==> src/rtl/spi_slave_core_pkg.sv <==
// Shared definitions for the SPI slave: mode encodings, idle transmit fill and FSM state type.
package spi_slave_core_pkg;

  // Mode encodings as {CPOL, CPHA}.
  localparam logic [1:0] SPI_MODE0 = 2'b00;
  localparam logic [1:0] SPI_MODE1 = 2'b01;
  localparam logic [1:0] SPI_MODE2 = 2'b10;
  localparam logic [1:0] SPI_MODE3 = 2'b11;

  // Every bit of the default fill word takes this value.
  localparam bit TX_FILL_BIT = 1'b1;

  typedef enum logic {
    IDLE   = 1'b0,
    ACTIVE = 1'b1
  } state_e;

endpackage

==> src/rtl/spi_slave_core_edge_sync.sv <==
// Multi-flop synchroniser with one extra delay flop, giving a clean level plus
// single-cycle rise and fall pulses in the clk domain.
module spi_slave_core_edge_sync #(
  parameter int SYNC_STAGES = 2,
  parameter bit RESET_VAL   = 1'b0
) (
  input  logic clk,
  input  logic rstn,
  input  logic d_i,
  output logic level_o,
  output logic rise_o,
  output logic fall_o
);

  logic [SYNC_STAGES-1:0] sync_q;
  logic                   dly_q;

  always_ff @(posedge clk or negedge rstn) begin
    if (!rstn) begin
      sync_q <= {SYNC_STAGES{RESET_VAL}};
      dly_q  <= RESET_VAL;
    end else begin
      sync_q <= {sync_q[SYNC_STAGES-2:0], d_i};
      dly_q  <= sync_q[SYNC_STAGES-1];
    end
  end

  assign level_o = sync_q[SYNC_STAGES-1];
  assign rise_o  = level_o & ~dly_q;
  assign fall_o  = ~level_o & dly_q;

endmodule

==> src/rtl/spi_slave_core.sv <==
// SPI slave: configurable width, mode and bit order, buffered tx holding register,
// cs_n framing with underrun and partial-word abort reporting. Entirely in the clk domain.
module spi_slave_core
  import spi_slave_core_pkg::*;
#(
  parameter int                DATA_W      = 8,
  parameter bit                CPOL        = 1'b1,
  parameter bit                CPHA        = 1'b1,
  parameter bit                LSB_FIRST   = 1'b0,
  parameter int                SYNC_STAGES = 2,
  parameter logic [DATA_W-1:0] TX_FILL     = {DATA_W{TX_FILL_BIT}}
) (
  input  logic              clk,
  input  logic              rstn,
  input  logic              cs_n_i,
  input  logic              sck_i,
  input  logic              mosi_i,
  output logic              miso_o,
  output logic              miso_oe_o,
  input  logic [DATA_W-1:0] tx_data_i,
  input  logic              tx_valid_i,
  output logic              tx_ready_o,
  output logic [DATA_W-1:0] rx_data_o,
  output logic              rx_valid_o,
  output logic              tx_underrun_o,
  output logic              frame_abort_o,
  output logic              busy_o,
  output state_e            state_o
);

  localparam int             CW   = $clog2(DATA_W);
  localparam logic [CW-1:0]  LAST = CW'(DATA_W - 1);

  // Handshake: a tx word is taken on any clk edge where tx_valid_i && tx_ready_o;
  // tx_ready_o is low exactly while the holding register is full. rx has no backpressure.

  logic sck_level_unused, sck_rise, sck_fall;
  logic cs_lvl, cs_rise, cs_fall_unused;
  logic mosi_lvl, mosi_rise_unused, mosi_fall_unused;

  spi_slave_core_edge_sync #(.SYNC_STAGES(SYNC_STAGES), .RESET_VAL(CPOL)) u_sck_sync (
    .clk(clk), .rstn(rstn), .d_i(sck_i),
    .level_o(sck_level_unused), .rise_o(sck_rise), .fall_o(sck_fall)
  );

  spi_slave_core_edge_sync #(.SYNC_STAGES(SYNC_STAGES), .RESET_VAL(1'b1)) u_cs_sync (
    .clk(clk), .rstn(rstn), .d_i(cs_n_i),
    .level_o(cs_lvl), .rise_o(cs_rise), .fall_o(cs_fall_unused)
  );

  spi_slave_core_edge_sync #(.SYNC_STAGES(SYNC_STAGES), .RESET_VAL(1'b0)) u_mosi_sync (
    .clk(clk), .rstn(rstn), .d_i(mosi_i),
    .level_o(mosi_lvl), .rise_o(mosi_rise_unused), .fall_o(mosi_fall_unused)
  );

  state_e            state_q, state_d;
  logic [CW-1:0]     cnt_q, cnt_d;
  logic [DATA_W-1:0] rx_sh_q, rx_sh_d;
  logic [DATA_W-1:0] rx_data_q, rx_data_d;
  logic              rx_valid_q, rx_valid_d;
  logic [DATA_W-1:0] tx_sh_q, tx_sh_d;
  logic [DATA_W-1:0] hold_q, hold_d;
  logic              hold_full_q, hold_full_d;
  logic              miso_q, miso_d;
  logic              underrun_q, underrun_d;
  logic              abort_q, abort_d;

  function automatic logic first_bit(input logic [DATA_W-1:0] w);
    return LSB_FIRST ? w[0] : w[DATA_W-1];
  endfunction

  function automatic logic [DATA_W-1:0] shift_out(input logic [DATA_W-1:0] w);
    return LSB_FIRST ? {1'b0, w[DATA_W-1:1]} : {w[DATA_W-2:0], 1'b0};
  endfunction

  logic lead_e, trail_e, sample_e, shift_e, word_done, cs_end, word_start;

  always_comb begin
    lead_e     = CPOL ? sck_fall : sck_rise;
    trail_e    = CPOL ? sck_rise : sck_fall;
    // Edges count while the registered state is ACTIVE, so a last sample edge
    // arriving together with the cs_n rise still completes its word.
    sample_e   = (state_q == ACTIVE) && (CPHA ? trail_e : lead_e);
    shift_e    = (state_q == ACTIVE) && (CPHA ? lead_e : trail_e);
    word_done  = sample_e && (cnt_q == LAST);
    cs_end     = (state_q == ACTIVE) && cs_rise;
    word_start = ((state_q == IDLE) && !cs_lvl) || (word_done && !cs_end);
  end

  always_comb begin
    logic [DATA_W-1:0] word;
    state_d     = state_q;
    cnt_d       = cnt_q;
    rx_sh_d     = rx_sh_q;
    rx_data_d   = rx_data_q;
    rx_valid_d  = 1'b0;
    tx_sh_d     = tx_sh_q;
    hold_d      = hold_q;
    hold_full_d = hold_full_q;
    miso_d      = miso_q;
    underrun_d  = 1'b0;
    abort_d     = 1'b0;
    word        = TX_FILL;

    unique case (state_q)
      IDLE:    if (!cs_lvl) state_d = ACTIVE;
      ACTIVE:  if (cs_end)  state_d = IDLE;
      default: state_d = IDLE;
    endcase

    if ((state_q == IDLE) && !cs_lvl) cnt_d = '0;

    if (sample_e) begin
      rx_sh_d = LSB_FIRST ? {mosi_lvl, rx_sh_q[DATA_W-1:1]} : {rx_sh_q[DATA_W-2:0], mosi_lvl};
      if (cnt_q == LAST) begin
        cnt_d      = '0;
        rx_data_d  = rx_sh_d;
        rx_valid_d = 1'b1;
      end else begin
        cnt_d = cnt_q + CW'(1);
      end
    end

    // With CPHA=0 the trailing edge that follows a word's last sample belongs to
    // the new word, whose first bit is already on miso.
    if (shift_e && (CPHA || (cnt_q != '0))) begin
      miso_d  = first_bit(tx_sh_q);
      tx_sh_d = shift_out(tx_sh_q);
    end

    if (word_start) begin
      if (hold_full_q) begin
        word        = hold_q;
        hold_full_d = 1'b0;
      end else begin
        underrun_d  = 1'b1;
      end
      if (!CPHA) begin
        miso_d  = first_bit(word);
        tx_sh_d = shift_out(word);
      end else begin
        tx_sh_d = word;
      end
    end

    if (cs_end) begin
      if (!word_done && ((cnt_q != '0) || sample_e)) abort_d = 1'b1;
      cnt_d   = '0;
      tx_sh_d = '0;
      miso_d  = 1'b0;
    end

    if (tx_valid_i && !hold_full_q) begin
      hold_d      = tx_data_i;
      hold_full_d = 1'b1;
    end
  end

  always_ff @(posedge clk or negedge rstn) begin
    if (!rstn) begin
      state_q     <= IDLE;
      cnt_q       <= '0;
      rx_sh_q     <= '0;
      rx_data_q   <= '0;
      rx_valid_q  <= 1'b0;
      tx_sh_q     <= '0;
      hold_q      <= '0;
      hold_full_q <= 1'b0;
      miso_q      <= 1'b0;
      underrun_q  <= 1'b0;
      abort_q     <= 1'b0;
    end else begin
      state_q     <= state_d;
      cnt_q       <= cnt_d;
      rx_sh_q     <= rx_sh_d;
      rx_data_q   <= rx_data_d;
      rx_valid_q  <= rx_valid_d;
      tx_sh_q     <= tx_sh_d;
      hold_q      <= hold_d;
      hold_full_q <= hold_full_d;
      miso_q      <= miso_d;
      underrun_q  <= underrun_d;
      abort_q     <= abort_d;
    end
  end

  assign miso_o        = miso_q;
  assign miso_oe_o     = (state_q == ACTIVE);
  assign busy_o        = (state_q == ACTIVE);
  assign tx_ready_o    = ~hold_full_q;
  assign rx_data_o     = rx_data_q;
  assign rx_valid_o    = rx_valid_q;
  assign tx_underrun_o = underrun_q;
  assign frame_abort_o = abort_q;
  assign state_o       = state_q;

endmodule

==> config.mk <==
export PLATFORM = asap7
export DESIGN_NAME = spi_slave_core
export DESIGN_NICKNAME = d
export VERILOG_FILES = /design/src/rtl/spi_slave_core_pkg.sv /design/src/rtl/spi_slave_core_edge_sync.sv /design/src/rtl/spi_slave_core.sv
export SDC_FILE = /design/constraint.sdc
export NUM_CORES = 1
export LEC_CHECK = 0
export ABC_CLOCK_PERIOD_IN_PS = 880
export BUFFER_PORTS_ARGS = -buffer_cell BUFx2_ASAP7_75t_R
export CAP_MARGIN = 20
export CELL_PAD_IN_SITES_DETAIL_PLACEMENT = 1
export CELL_PAD_IN_SITES_GLOBAL_PLACEMENT = 1
export CORE_ASPECT_RATIO = 0.9
export CORE_MARGIN = 2
export CORE_UTILIZATION = 53
export CORNER = WC
export CTS_BUF_LIST = BUFx8_ASAP7_75t_R
export CTS_CLUSTER_DIAMETER = 40
export DETAILED_ROUTE_END_ITERATION = 8
export PLACE_DENSITY = 0.85
export SLEW_MARGIN = 20
export SYNTH_ARGS = -nofsm -noshare
export SYNTH_HDL_FRONTEND = slang
export SYNTH_SLANG_ARGS = --single-unit
==> constraint.sdc <==
# times in ps, capacitances in fF
create_clock -name clk -period 880 [get_ports clk]
set_clock_uncertainty 15 [all_clocks]
set_input_delay 44 -clock clk [delete_from_list [all_inputs] [get_ports clk]]
set_output_delay 44 -clock clk [all_outputs]
set_load 0.5 [all_outputs]
Yosys cells after proc, flatten, opt, wreduce, memory -nomap -nowiden
Index checks and enable logic that the tools add are counted.
{ "word_totals": {"ff_bits": 48, "elab_cells": 67, "input_bits": 14, "output_inout_bits": 16} }
{ "classes": {"n_bitwise": 8, "n_addsub": 1, "eq_ne": 1, "reduce_logical": 20, "muxes": 21} }
{ "ops": {"columns": ["cell", "count"], "rows": [
  ["$mux 8", 4],
  ["$mux 1", 12],
  ["$mux 3", 4],
  ["$reduce_bool 3->1", 3],
  ["$logic_and 1x1->1", 8],
  ["$not 1->1", 5],
  ["$logic_not 1->1", 4],
  ["$reduce_bool 2->1", 2],
  ["$add 3x1->3 const B", 1],
  ["$and 1x1->1", 3],
  ["$eq 3x3->1 const B", 1],
  ["$logic_or 1x1->1", 2],
  ["$pmux 1 s2", 1],
  ["$reduce_and 2->1", 1]
]} }

Logic depth before layout (Yosys ltp)
Gate-level depths: netlist (run 1).
{ "logic_depth": {"ltp_word": 8, "ltp_mapped": 7, "ltp_nobuf": 5} }

Modules after synthesis
A second synthesis (run 1) with hierarchy kept.
{ "hier_totals": {"cells_unflattened": 219, "hier_area_um2": 32.951} }
{ "by_module_without_submodules": {"columns": ["mod", "instances", "cells_per_inst", "seq_area_each_um2", "area_per_inst_um2"], "rows": [
  ["spi_slave_core", 1, 195, 15.163, 28.314],
  ["spi_slave_core_edge_sync", 3, 8, 1.137, 1.545]
]} }

Worst setup path after synthesis (run 1)
No wires, ideal clock.
{ "synth_path": {"kind": "flip-flop to flip-flop", "start": "register cnt_q[1]", "end": "register tx_sh_q[1]", "synth_period_minus_slack_ps": 396.9, "path_buffers": 1, "stages_incl_launch_ff": 6, "t_arrival_ps": 349.4, "setup_time_ps": 32.4, "required_ps": 832.6, "slack_ps": 483.1, "cell_sequence": "DFFASRHQNx1 > OR3x1 > OR3x2 > NAND2x2 > OA211x2 > BUFx6f"} }
{ "synth_between": {"elab_chain_cells": 6, "elab_cells_between_ends": 7, "cone_classes": "1 x eq/ne; 2 x mux; 4 x reduce/logical"} }
{ "synth_lines": {"columns": ["element", "line", "text"], "rows": [
  ["from (decl)", "spi_slave_core.sv:57", "logic [CW-1:0] cnt_q, cnt_d;"],
  ["from (signal assigned)", "spi_slave_core.sv:174", "cnt_q <= cnt_d;"],
  ["$eq 3x3->1 (*)", "spi_slave_core.sv:85", "word_done = sample_e && (cnt_q == LAST);"],
  ["$logic_and 1x1->1 (*)", "spi_slave_core.sv:85", null],
  ["$logic_and 1x1->1 (*)", "spi_slave_core.sv:87", "word_start = ((state_q == IDLE) && !cs_lvl) || (word_done && !cs_end);"],
  ["$logic_or 1x1->1 (*)", "spi_slave_core.sv:87", null],
  ["$mux 8", "spi_slave_core.sv:131", "if (word_start) begin"],
  ["$mux 8", "spi_slave_core.sv:146", "if (cs_end) begin"],
  ["to (signal assigned)", "spi_slave_core.sv:178", "tx_sh_q <= tx_sh_d;"],
  ["to (decl)", "spi_slave_core.sv:61", "logic [DATA_W-1:0] tx_sh_q, tx_sh_d;"]
]} }
Mark *: on every way between the ends. The rest lies on a longest branch, timed or not.
A chain may end at the register's enable or synchronous reset.

Worst setup path after layout (run 1)
{ "layout_path": {"start": "register u_sck_sync.dly_q", "end": "register tx_sh_q[0]"} }
{ "layout_between": {"elab_chain_cells": 8, "elab_cells_between_ends": 11, "cone_classes": "2 x mux; 3 x bitwise; 6 x reduce/logical"} }
{ "layout_lines": {"columns": ["element", "line", "text"], "rows": [
  ["from (decl)", "spi_slave_core_edge_sync.sv:16", "logic dly_q;"],
  ["from (signal assigned)", "spi_slave_core_edge_sync.sv:24", "dly_q <= sync_q[SYNC_STAGES-1];"],
  ["$not 1->1", "spi_slave_core_edge_sync.sv:29", "assign rise_o = level_o & ~dly_q;"],
  ["$and 1x1->1", "spi_slave_core_edge_sync.sv:29", null],
  ["$logic_and 1x1->1", "spi_slave_core.sv:83", "sample_e = (state_q == ACTIVE) && (CPHA ? trail_e : lead_e);"],
  ["$logic_and 1x1->1", "spi_slave_core.sv:85", null],
  ["$logic_and 1x1->1", "spi_slave_core.sv:87", null],
  ["$logic_or 1x1->1", "spi_slave_core.sv:87", null],
  ["$mux 8", "spi_slave_core.sv:131", null],
  ["$mux 8", "spi_slave_core.sv:146", null]
]} }
Several ways; a longest one is shown, not always the timed one.

==> results of run 1 <==
worst paths after layout:
kind,start,to,slack [ps]
worst min-delay path,rstn,tx_sh_q[6],1
worst max-delay path,u_sck_sync.dly_q,tx_sh_q[0],416
min in group clk,tx_data_i[4],hold_q[4],9
max in group asynchronous,rstn,u_sck_sync.sync_q[1],655
worst max register to register,u_sck_sync.dly_q,tx_sh_q[0],416
worst min register to register,u_cs_sync.sync_q[0],u_cs_sync.sync_q[1],54
routing by layer:
metal,vias to the layer above,track usage [%],wire length [microns]
M1,782,-,-
M2,1182,11.5,227
M3,102,9.30,268
M4,21,2.48,68
M5,0,1.41,13
M6,0,0,0
M7,-,0,0
final cells by class:
class                           instances  share of cell area, %
Multi-Input combinational cell        109                   28.6
Clock buffer                            6                   2.74
Inverter                               33                   4.10
Clock inverter                          2                  0.304
Timing Repair Buffer                   38                   7.22
Tap cell                               54                   4.10
Sequential cell                        48                   47.4
Tie cell                               48                   5.47
Yosys cell counts, drive strengths merged, types with 2 or more instances:
cell       count  share of area, %
NAND2         15               4.1
OA211          9               3.1
AO21          10               2.7
BUF           23               7.7
NOR2           2              0.52
OA21          12               3.7
OR3           13               3.5
AND2           2              0.70
DFFASRHQN     48                55
OR2            2              0.52
OAI21          2              0.70
INV           33               4.7
AND3          17               4.5
AND4           8               2.4
AOI21         14               4.9
what timing repair did:
item                      in CTS  in global routing
resized for setup              0                  0
hold endpoints to repair       5                  0
hold buffers                   8                  0
report_power, final:
part / internal (mW) / leakage (nW) / switching [mW]
clock: 0.0186 / 21.2 / 0.0160
combinational: 0.0146 / 210 / 0.0130
sequential: 0.0556 / 111 / 0.00940
worst max-delay path, delay by kind of cell, from the launching register on:
family | cells | cell delay, ps
buf+inv | 2 | 112
compound gates | 2 | 79
flops | 1 | 133
simple gates | 1 | 87
logic make-up (layout without fill, tap and decap cells):
logic type	Yosys count	in the layout	synth area share, %
AND/OR/NAND/NOR	59	59	16.2
other	1	48	0.131
flip-flops	48	48	54.6
AO/OA/AOI/OAI	50	50	16.7
buffers and inverters	56	79	12.4
stage by stage:
| stage | util, % | area, sq um | power [mW] |
|---|---|---|---|
| floorplan | - | 35.4 | 0.0937 |
| global placement | 60.8 | 36.6 | 0.0927 |
| detailed placement | 60.8 | 36.6 | 0.0933 |
| CTS | 63.7 | 38.4 | 0.128 |
| global route | 63.7 | 38.4 | 0.132 |
| finish | 63.7 | 38.4 | 0.127 |
registers in the layout, summed over array words and instances (netlist names):
signal / flops
rx_sh_q: 7
cnt_q: 3
u_mosi_sync.sync_q: 2
rx_data_o: 8
u_sck_sync.sync_q: 2
busy_o: 1
tx_sh_q: 8
rx_valid_o: 1
u_cs_sync.dly_q: 1
miso_o: 1
hold_q: 8
u_sck_sync.dly_q: 1
frame_abort_o: 1
u_cs_sync.sync_q: 2
tx_underrun_o: 1
hold_full_q: 1
==> flow_summary.yaml, run 1 <==
sta:
  holdWs_ps: 1.07
  hold_viol: 0
  period_share_pct: 52.7
  fin_crit_ps: 464
  tightest_slew_ps: 215
  timing.setup.tns_ps: 0
  finalWorstSetupSlack_ps: 416
  timing.slew.headroom_pct: 32.8
  timing.fmax_ghz: 2.15
  rsz0062_at_grt: "false"
  setup_viol: 0
  drv_slew: 0
worst_setup_path:
  cpMaxStageDelayCell: "DFFASRHQNx1"
  end_kind: "flip-flop"
  crit_fanout: 19
  max_stage_delay_ps: 133
  start_kind: "flip-flop"
  reg2reg_depth: 5
  path_class: "flip-flop to flip-flop"
  arrival_ps: 488
  path_cells: "INVx1 > OR3x2 > INVx6 > AO22x2 > AO21x2"
  required_ps: 904
detailed_routing:
  finalWirelength_microns: 577
  drc: 0
  vias_per_cell: 6.17
  wire_per_inst_microns: 1.71
  drt.antenna.violating_nets: 0
  drtPass1Iterations: 2
  drtIter0Drc: 65
  route.vias.total: 2087
place:
  dp_cells: 322
  place_ws_ps: 423
  gp_congestion: 0.534
  dp_hpwl_microns: 405
  port_buffers: 29
die:
  ios: 30
  initial_core_util_pct: 55.4
  rows: 27
  die_w_microns: 12.4
  dieArea_sq_um: 142
  core-area_sq_um: 60.2
  die_h_microns: 11.5
finish:
  n_fill_cell: 448
  drive_gt1_share_pct: 28.2
  area.sequential_sq_um: 18.2
  syn_to_final_growth_pct: 15.0
  diodes: 0
  multi_input_area_sq_um: 11.0
  fin_cells: 338
  final_cell_mix: "DFFASRHQNx1, TIEHIx1, BUFx2"
  nNetsFinal: 297
clock_network:
  clockBufferDepth: 2
  clock_sinks: 48
  postCtsSetupBuffers: 0
  clk_pin_slew_ps: 26
  cts-root-buf: "BUFx8"
  clk_latency_ps: 69
  tritoncts: "built"
  h-tree-depth: 2
  cts_made_buffers: 5
global_route:
  grt_pass1_vias: 1883
  grt_max_degree: 33
  grt_use_total_pct: 5.02
  grt_pass1_wl_microns: 935
  overflow: 0
synthesis:
  async_flop_share_pct: 100
  synth-seq-area-share_pct: 54.6
  yosys_warnings: 1
  netlist_instances: 214
  synth.distinct_cells: 29
  synth_area_per_cell_sq_um: 0.156
  synth_seq_cells: 48
  synth-main-ff-cell: "DFFASRHQNx1"
  synth_area_sq_um: 33.3
hold_path:
  hold_path_class: "input pin to async pin"
pwr:
  p_leak_nw: 343
  powerDensity_nw_per_um2: 3320
  ir_worst_vdd_v: 0.000885
run:
  maxCapViolations: 0
outcome:
  status: "finished, final reports clean"
No activity file was read; power rests on OpenSTA's default activity.
==> run 2: changes to the inputs <==
- ABC_CLOCK_PERIOD_IN_PS: 880 -> 390
- CORE_UTILIZATION: 53 -> 44
- PLACE_DENSITY: 0.85 -> 0.76
- clock period: 880 -> 390 ps (I/O delays scaled with it)
==> run 2 against run 1 <==
Net effect:
- die area is 13% higher
- core utilization is 6.1 points lower
- highest routed layer unchanged
- largest power group unchanged
- via count is 6.4% higher
- critical path type unchanged
- count of clock-buffer cells in the layout is 1 lower
- design area is 6.7% higher
- clock power is 100% higher
==> flow_summary.yaml, run 2 (synthesized netlist as in run 1, its figures left out) <==
sta:
  hold_viol: 0
  period_share_pct: 95.9
  drv_slew: 0
  rsz0062_at_grt: "false"
  tightest_slew_ps: 148
  setup_viol: 0
  timing.setup.tns_ps: 0
  fin_crit_ps: 374
  timing.slew.headroom_pct: 53.7
  timing.fmax_ghz: 2.67
die:
  rows: 29
  ios: 30
  die_w_microns: 13.2
  die_h_microns: 12.3
  initial_core_util_pct: 46.9
  core-area_sq_um: 71.0
  dieArea_sq_um: 162
detailed_routing:
  drtPass1Iterations: 2
  finalWirelength_microns: 635
  drtIter0Drc: 55
  drc: 0
  drt.antenna.violating_nets: 0
  wire_per_inst_microns: 1.69
  route.vias.total: 2220
  vias_per_cell: 5.92
hold_path:
  hold_depth: 4
  hold_path_class: "input pin to flip-flop"
worst_setup_path:
  arrival_ps: 400
  cpMaxStageDelayCell: "DFFASRHQNx1"
  critical_path_buf_inv_count: 2
  end_kind: "flip-flop"
  reg2reg_slack_ps: 16
  worst-path-stages: 5
  path_class: "flip-flop to flip-flop"
  max_stage_delay_ps: 95
  reg2reg_depth: 5
  cpLargestDelayFamily: "simple AND/OR/NAND/NOR gates"
  crit_fanout: 13
  required_ps: 416
  start_kind: "flip-flop"
  path_cells: "OR3x1 > OR3x2 > INVx6 > BUFx6f > OA21x2"
clock_network:
  clk_latency_ps: 69
  cts_made_buffers: 5
  clk_pin_slew_ps: 24
  tritoncts: "built"
  clock_sinks: 48
  h-tree-depth: 2
  cts-root-buf: "BUFx8"
  postCtsSetupBuffers: 0
  clockBufferDepth: 2
finish:
  diodes: 0
  drive_gt1_share_pct: 35.6
  multi_input_area_sq_um: 11.0
  final_cell_mix: "BUFx2, DFFASRHQNx1, TIEHIx1"
  final_common_cell: "BUFx2"
  area.sequential_sq_um: 18.2
  nNetsFinal: 332
  fin_cells: 375
  n_fill_cell: 522
  syn_to_final_growth_pct: 22.7
global_route:
  m2_usage_pct: 10.2
  top_usage_layer: "M3"
  use_m3_pct: 10.3
  grt_pass1_wl_mm: 1.06
  grt_pass1_vias: 2187
  use_m4_pct: 2.22
  overflow: 0
  grt_use_total_pct: 4.91
  grt_max_degree: 20
pwr:
  p_int_mw: 0.198
  sw_frac_of_total_pct: 30.6
  power.switching_mw: 0.0875
  clkPwrFrac_pct: 24.5
  ir_worst_vdd_v: 0.00275
  p_leak_nw: 386
  powerDensity_nw_per_um2: 6990
  p_comb_share_pct: 25.7
  seqPwrFrac_pct: 49.8
  power_mw: 0.286
place:
  dp_hpwl_microns: 435
  gp_congestion: 0.538
  dp_cells: 340
  port_buffers: 29
run:
  maxCapViolations: 0
outcome:
  status: "finished, final reports clean"
==> run 2: per-layer routing <==
layer	vias up	wire, microns
M6	0	0
M3	93	316
M7	-	0
M4	17	55
M2	1260	247
M5	0	15
M1	850	-
==> run 2: worst min-delay path, stage by stage <==
cell	delay (ps)
BUFx2	23
BUFx2	26
BUFx2	26
BUFx2	27
==> run 2: worst paths after layout <==
| check | from | endpoint |
|---|---|---|
| worst max-delay path | cnt_q[0] | rx_data_o[6] |
| worst min-delay path | mosi_i | u_mosi_sync.sync_q[0] |
| worst max register to register | cnt_q[0] | rx_data_o[6] |
| worst min register to register | u_sck_sync.sync_q[0] | u_sck_sync.sync_q[1] |
| max in group asynchronous | rstn | hold_q[6] |
| min in group asynchronous | rstn | tx_sh_q[1] |
==> run 2: area by class of cell <==
cell class	count	area share (%)
Clock buffer	5	2.14
Clock inverter	1	0.178
Inverter	33	3.85
Multi-Input combinational cell	109	26.8
Sequential cell	48	44.5
Tap cell	58	4.13
Tie cell	48	5.13
Timing Repair Buffer	73	13.3
==> run 2: metrics by stage <==
stage	hold WS [ps]	utilization [%]	setup WS, ps	area (sq um)
after floorplan	-38.3	-	-4.66	35.4
after global placement	11.3	53.3	22.5	37.9
after detailed placement	11.4	53.3	17.6	37.9
after CTS	12.1	57.6	15.2	40.9
after global routing	13.0	57.6	3.84	40.9
final	15.5	57.6	16.2	40.9
==> run 2: what timing repair did <==
action	4_1_cts	5_1_grt
endpoints found under the hold margin	34	0
hold buffers	29	0
gates resized for setup	0	0
==> run 2: power groups by stage <==
stage	sequential, mW	clock (mW)	combinational [mW]
CTS	0.142	0.0711	0.0733
global route	0.144	0.0741	0.0786
floorplan	0.141	0	0.0701
detailed placement	0.144	0	0.0685
finish	0.142	0.0702	0.0736
global placement	0.144	0	0.0676
